File: src/rtl/ext_ram_banked_pkg.sv
// Shared types and geometry helpers for the LDPC message-store RAM: FSM state
// encoding and bank-count / bank-depth derivation. Pure definitions, no timing or flow control.
package ldpc_mem_pkg;

  typedef enum logic {
    ST_IDLE  = 1'b0,
    ST_CLEAR = 1'b1
  } state_e;

  function automatic int bank_bits(input int num_banks);
    return $clog2(num_banks);
  endfunction

  function automatic int bank_depth(input int ram_depth, input int num_banks);
    return ram_depth / num_banks;
  endfunction

endpackage

File: src/rtl/ext_ram_banked_mem_bank.sv
// One interleaved bank: simple dual-port, synchronous write, registered read (1 cycle).
// No flow control; the read register holds its value while re is low.
module mem_bank
  import ldpc_mem_pkg::*;
#(
  parameter int DATA_WIDTH = 8,
  parameter int ROW_AW     = 6,
  parameter int DEPTH      = 64
) (
  input  logic                  clk,
  input  logic                  rst_n,
  input  logic                  we,
  input  logic [ROW_AW-1:0]     waddr,
  input  logic [DATA_WIDTH-1:0] wdata,
  input  logic                  re,
  input  logic [ROW_AW-1:0]     raddr,
  output logic [DATA_WIDTH-1:0] rdata
);

  logic [DATA_WIDTH-1:0] mem [DEPTH];
  logic [DATA_WIDTH-1:0] rdata_d, rdata_q;

  always_ff @(posedge clk) begin
    if (we) begin
      mem[waddr] <= wdata;
    end
  end

  always_comb begin
    rdata_d = rdata_q;
    if (re) begin
      rdata_d = mem[raddr];
    end
  end

  // Only the read register is reset so rd_data comes out of reset as zero.
  always_ff @(posedge clk or negedge rst_n) begin
    if (!rst_n) begin
      rdata_q <= '0;
    end else begin
      rdata_q <= rdata_d;
    end
  end

  assign rdata = rdata_q;

endmodule

File: src/rtl/ext_ram_banked.sv
// Banked 1W/1R message RAM with clear engine; reads return after 1 cycle, write-first on collision.
// No backpressure: accesses arriving while the clear engine is busy are dropped and flagged on access_err.
module ext_ram_banked
  import ldpc_mem_pkg::*;
#(
  parameter int DATA_WIDTH = 8,
  parameter int ADDR_WIDTH = 8,
  parameter int NUM_BANKS  = 4,
  localparam int RAM_DEPTH = 1 << ADDR_WIDTH
) (
  input  logic                  clk,
  input  logic                  rst_n,
  input  logic                  chip_sel,
  input  logic                  wr_en,
  input  logic [ADDR_WIDTH-1:0] wr_addr,
  input  logic [DATA_WIDTH-1:0] wr_data,
  input  logic                  rd_en,
  input  logic [ADDR_WIDTH-1:0] rd_addr,
  output logic [DATA_WIDTH-1:0] rd_data,
  output logic                  rd_valid,
  input  logic                  clear_start,
  output logic                  busy,
  output logic                  access_err
);

  localparam int BANK_BITS  = bank_bits(NUM_BANKS);
  localparam int BANK_DEPTH = bank_depth(RAM_DEPTH, NUM_BANKS);
  localparam int SEL_W      = (BANK_BITS > 0) ? BANK_BITS : 1;
  localparam int ROW_W      = ADDR_WIDTH - BANK_BITS;
  localparam int ROW_AW     = (ROW_W > 0) ? ROW_W : 1;

  state_e                state_d, state_q;
  logic [ROW_AW-1:0]     clr_row_d, clr_row_q;
  logic                  rd_valid_d, rd_valid_q;
  logic                  access_err_d, access_err_q;
  logic [SEL_W-1:0]      rd_sel_d, rd_sel_q;
  logic                  fwd_d, fwd_q;
  logic [DATA_WIDTH-1:0] fwd_data_d, fwd_data_q;

  logic                  wr_ok, rd_ok;
  logic [SEL_W-1:0]      wr_bank, rd_bank;
  logic [ROW_AW-1:0]     wr_row, rd_row;
  logic [NUM_BANKS-1:0]  bank_we, bank_re;
  logic [ROW_AW-1:0]     bank_waddr;
  logic [DATA_WIDTH-1:0] bank_wdata;
  logic [DATA_WIDTH-1:0] bank_rdata [NUM_BANKS];

  assign busy  = (state_q == ST_CLEAR);
  assign wr_ok = chip_sel && wr_en && !busy;
  assign rd_ok = chip_sel && rd_en && !busy;

  // Low address bits pick the bank so sequential addresses spread across banks.
  assign wr_bank = SEL_W'(wr_addr & ADDR_WIDTH'(NUM_BANKS - 1));
  assign rd_bank = SEL_W'(rd_addr & ADDR_WIDTH'(NUM_BANKS - 1));
  assign wr_row  = ROW_AW'(wr_addr >> BANK_BITS);
  assign rd_row  = ROW_AW'(rd_addr >> BANK_BITS);

  always_comb begin
    state_d   = state_q;
    clr_row_d = clr_row_q;
    case (state_q)
      ST_CLEAR: begin
        if (clr_row_q == ROW_AW'(BANK_DEPTH - 1)) begin
          state_d   = ST_IDLE;
          clr_row_d = '0;
        end else begin
          clr_row_d = clr_row_q + ROW_AW'(1);
        end
      end
      ST_IDLE: begin
        if (clear_start) begin
          state_d = ST_CLEAR;
        end
      end
      default: state_d = ST_CLEAR;
    endcase
  end

  always_comb begin
    rd_valid_d   = rd_ok;
    access_err_d = chip_sel && (wr_en || rd_en) && busy;
    rd_sel_d     = rd_sel_q;
    fwd_d        = fwd_q;
    fwd_data_d   = fwd_data_q;
    if (rd_ok) begin
      rd_sel_d   = rd_bank;
      fwd_d      = wr_ok && (wr_addr == rd_addr);
      fwd_data_d = wr_data;
    end
  end

  // The clear engine owns every bank's write port while busy.
  always_comb begin
    bank_waddr = busy ? clr_row_q : wr_row;
    bank_wdata = busy ? '0 : wr_data;
    bank_we    = '0;
    bank_re    = '0;
    for (int b = 0; b < NUM_BANKS; b++) begin
      bank_we[b] = busy || (wr_ok && (wr_bank == SEL_W'(b)));
      bank_re[b] = rd_ok && (rd_bank == SEL_W'(b));
    end
  end

  always_ff @(posedge clk or negedge rst_n) begin
    if (!rst_n) begin
      state_q      <= ST_CLEAR;
      clr_row_q    <= '0;
      rd_valid_q   <= 1'b0;
      access_err_q <= 1'b0;
      rd_sel_q     <= '0;
      fwd_q        <= 1'b0;
      fwd_data_q   <= '0;
    end else begin
      state_q      <= state_d;
      clr_row_q    <= clr_row_d;
      rd_valid_q   <= rd_valid_d;
      access_err_q <= access_err_d;
      rd_sel_q     <= rd_sel_d;
      fwd_q        <= fwd_d;
      fwd_data_q   <= fwd_data_d;
    end
  end

  for (genvar g = 0; g < NUM_BANKS; g++) begin : g_bank
    mem_bank #(
      .DATA_WIDTH(DATA_WIDTH),
      .ROW_AW    (ROW_AW),
      .DEPTH     (BANK_DEPTH)
    ) u_bank (
      .clk  (clk),
      .rst_n(rst_n),
      .we   (bank_we[g]),
      .waddr(bank_waddr),
      .wdata(bank_wdata),
      .re   (bank_re[g]),
      .raddr(rd_row),
      .rdata(bank_rdata[g])
    );
  end

  assign rd_data    = fwd_q ? fwd_data_q : bank_rdata[rd_sel_q];
  assign rd_valid   = rd_valid_q;
  assign access_err = access_err_q;

endmodule

File: config.mk
export PLATFORM = ihp-sg13g2
export DESIGN_NAME = ext_ram_banked
export DESIGN_NICKNAME = d
export VERILOG_FILES = /design/src/rtl/ext_ram_banked_pkg.sv /design/src/rtl/ext_ram_banked_mem_bank.sv /design/src/rtl/ext_ram_banked.sv
export SDC_FILE = /design/constraint.sdc
export NUM_CORES = 2
export LEC_CHECK = 0
export ABC_AREA = 1
export BUFFER_PORTS_ARGS = -buffer_cell sg13g2_buf_2
export CAP_MARGIN = 5
export CORE_AREA = 18 18 578 581
export CTS_BUF_LIST = sg13g2_buf_8
export DETAILED_ROUTE_END_ITERATION = 10
export DIE_AREA = 0 0 596 599
export PLACE_DENSITY = 0.86
export SYNTH_ARGS = -nofsm -noshare
export SYNTH_HDL_FRONTEND = slang
export SYNTH_SLANG_ARGS = --single-unit
export TNS_END_PERCENT = 30
File: constraint.sdc
create_clock -name clk -period 2.1 [get_ports clk]
set_clock_uncertainty 0.2 [all_clocks]
set_input_delay 0.21 -clock clk [delete_from_list [all_inputs] [get_ports clk]]
set_output_delay 0.21 -clock clk [all_outputs]
set_load 0.005 [all_outputs]
==> flow_summary.yaml <==
route:
  via_count: 96400
  finalWirelength_um: 451000
  drc: 0
  drt-pass1-iter-count: 5
  vias_per_cell: 6.15
  ant_nets: 0
  route.detailed.wl_per_inst_um: 28.7
  drt_initial_violations: 8876
global_route:
  grt_use_metal3_pct: 24.2
  globalRouteOverflowTotal: 0
  globalRoutemetal2Util_pct: 37.5
  top_usage_layer: "Metal2"
  metal4_track_demand_over_resource_pct: 2.09
  first_global_vias: 90400
  number_of_antenna_violations_at_the_first_check_in_global_routing: 0
  grt_usage_pct: 15.6
  global_route_wire_length_before_repair_um: 667000
  largest_net_degree_at_the_start_of_global_routing: 17
clock_network:
  clk_pin_slew_ns: 0.03
  clock_tree_from_tritoncts: "built"
  clock_latency_ns: 0.53
  clock_tree.buffer_depth: 4
  cts_buffers: 344
  clockRootBuffer: "buf_8"
  cts.htree.levels: 6
  clock-sinks: 2100
power:
  vdd.ir_drop.worst_mv: 15.3
  leakagePower_nw: 7000
  total_power_of_the_final_layout_mw: 96.5
  power-per-cell-area_nw_per_um2: 432
placed_design:
  place.detailed.hpwl_um: 344000
  placed_cells: 15200
  routabilityCongestion: 0.540
  placement.io_buffers: 40
  placedInstanceArea_um2: 213000
timing:
  slew_headroom_pct: 76.7
  period_needed_ns: 2.20
  finalSetupViolations: 11
  unrepaired_setup_endpoints_after_global_routing: "yes"
  number_of_max_fanout_violations_in_the_final_report: 2
  timing_hold_violations_final: 0
  slew_viol_final: 0
  timing_worst_slew_pin_value_ns: 0.585
  setup_slack_ns: -0.0995
  final_min_period_over_clock_period_pct: 105
  fin_worst_hold_slack_ns: 0.0867
  fmax_mhz: 455
floorplan:
  fp.dieH_um: 599
  core-area_um2: 313000
  fp.dieArea_um2: 357000
  chipWidth_um: 596
  initial_utilization_pct: 63.8
  floorplan.io_pins: 41
  std_cell_rows: 148
  nWellTaps: 0
critical_path:
  worstPathCellList: "dlygate4sd3_1 > buf_2 > nand2_1 > dlygate4sd3_1 > nor2_1 > buf_2 > nand2_2 > nor2_1 > inv_2 > nand2_1 > nand2_1"
  worst_ep_arrival_time_ns: 2.39
  critical_path_peak_fanout: 8
  crit_type: "input pin to register"
  critical_path.endpoint_type: "register"
  crit_path_max_incr_delay_ns: 0.46
  cp_data_required_time_ns: 2.29
  crit_top_cell: "nand2_1"
  crit_slowest_cell: "nor2_1"
  critPathLaunchType: "input pin"
cells_and_area:
  fin_area_um2: 223000
  area.growth.synth_to_final_pct: 11.7
  post_route_cells_drive_above_1_share_pct: 9.65
  finish.cell_count_without_fillers: 15700
  nNetsFinal: 15700
yosys:
  syn_avg_cell_area_um2: 16.1
  yosys-top-cells-area: "dfrbpq_1, nand2_1, o21ai_1"
  synth_area_um2: 200000
  ys_seq_area_share_pct: 51.5
  ys_ff_latch: 2100
  post_synth_num_cell_types: 31
  synth-warning-count: 1
  synth_top_area_share_pct: 51.5
  yosys.area.top_type: "dfrbpq_1"
  syn_inst: 12400
run_status:
  failed_checks: "fanout limit, setup timing"
  run_status: "finished with violations"
min_path:
  min-delay-path-class: "register to register"
run:
  max_cap_violations: 0
## per-layer routing
| layer | wire [µm] | share of wire, % | up-vias |
|---|---|---|---|
| Metal1 | - | - | 46800 |
| Metal2 | 211000 | 47 | 44000 |
| Metal3 | 191000 | 42 | 5445 |
| Metal4 | 46900 | 10 | 187 |
| Metal5 | 2400 | 0.53 | - |
## layout by cell type, fill, tap and decap left out, types with 10 or more instances in the layout
master            n
inv_1           510
nand3_1        1378
nand2_1        3388
dfrbpq_1       2098
nand3b_1         38
tiehi          2048
and2_2           10
nand2_2         226
dlygate4sd3_1    33
nand2b_1        276
nor2_1          121
buf_16           11
buf_8           607
o21ai_1        2454
buf_4           210
buf_1          1267
and2_1           56
buf_2           408
a21oi_1         450
nor2_2           15
nor3_1           19
## flip-flops by register name (all words and copies together), names as in the netlist
signal,count
clr_row_q,6
g_bank.u_bank.rdata,32
access_err,1
rd_sel_q,2
fwd_data_q,8
fwd_q,1
busy,1
g_bank.u_bank.mem,2048
rd_valid,1
## logic make-up (layout without fill, tap and decap cells)
kind of cell | after synthesis | count (layout) | synth area share [%]
xor+xnor | 8 | 8 | 0.0581
other cells | 1 | 2050 | 0.00363
flops | 2100 | 2100 | 51.5
mux | 12 | 12 | 0.109
compound gates | 2911 | 2911 | 13.2
buf+inv | 1871 | 3059 | 12.9
simple gates | 5540 | 5540 | 22.2
## worst max-delay path: cells and delay by family
| kind | cells | cell delay (ns) |
|---|---|---|
| buf+inv | 5 | 1.29 |
| simple gates | 6 | 0.87 |
## Yosys cell counts (all sizes together)
master	number
dfrbpq	2100
a22oi	2
inv	520
nor2	136
nand4	1
nand3	1378
xnor2	3
a21oi	455
nor4	2
nand3b	38
xor2	5
nand2	3614
tiehi	1
nor3	20
and2	66
o21ai	2454
mux2	12
nor2b	9
buf	1351
nand2b	276
## layout make-up
type | count | area [µm²]
inverters | 520 | 2870
multi-input cells | 8471 | 71300
diodes | 2 | 10.9
tie cells | 2048 | 14900
clock buffers | 365 | 8610
clock inverters | 3 | 18.1
flip-flops and latches | 2100 | 103000
repair buffers | 2171 | 22700
fillers | 13700 | 89900
## worst paths after layout
check                                                           start                                     to  slack (ns)  cells after the start
min in group asynchronous                                       rst_n               clr_row_q[5]$_DFFE_PN0P_        0.12                      2
max in group asynchronous                                       rst_n  g_bank[1].u_bank.rdata[3]$_DFFE_PN0P_        1.00                      4
worst min-delay path            g_bank[1].u_bank.mem[26][1]$_DFFE_PP_  g_bank[1].u_bank.mem[26][1]$_DFFE_PP_        0.09                      2
worst max register to register                         busy$_DFF_PN1_  g_bank[2].u_bank.mem[10][3]$_DFFE_PP_        0.01                     10
worst min register to register  g_bank[1].u_bank.mem[26][1]$_DFFE_PP_  g_bank[1].u_bank.mem[26][1]$_DFFE_PP_        0.09                      2
worst max-delay path                                            rd_en  g_bank[3].u_bank.rdata[2]$_DFFE_PN0P_        -0.1                     11
## report_power, final
part	internal [mW]	switching (mW)
sequential	58.7	1.20
clock	12.8	10.5
combinational	4.55	8.84
## stage by stage
stage / utilization [%] / TNS (ns) / setup slack (ns)
6_report: 71.3 / -0.761 / -0.0995
5_1_grt: 71.3 / -1.36 / -0.0677
4_1_cts: 71.1 / 0 / 0.0000143
3_5_place_dp: 68.2 / -4.27 / -0.257
3_3_place_gp: 68.2 / -2.55 / -0.210
2_1_floorplan: - / 0 / 0.521
## timing repair
item,CTS,global route
hold buffers,32,1
endpoints found under the hold margin,127,1
pin swaps,3,9
setup endpoints to repair,104,915
resized for setup,21,70
setup buffers,0,38
(Power assumes the default switching activity.)
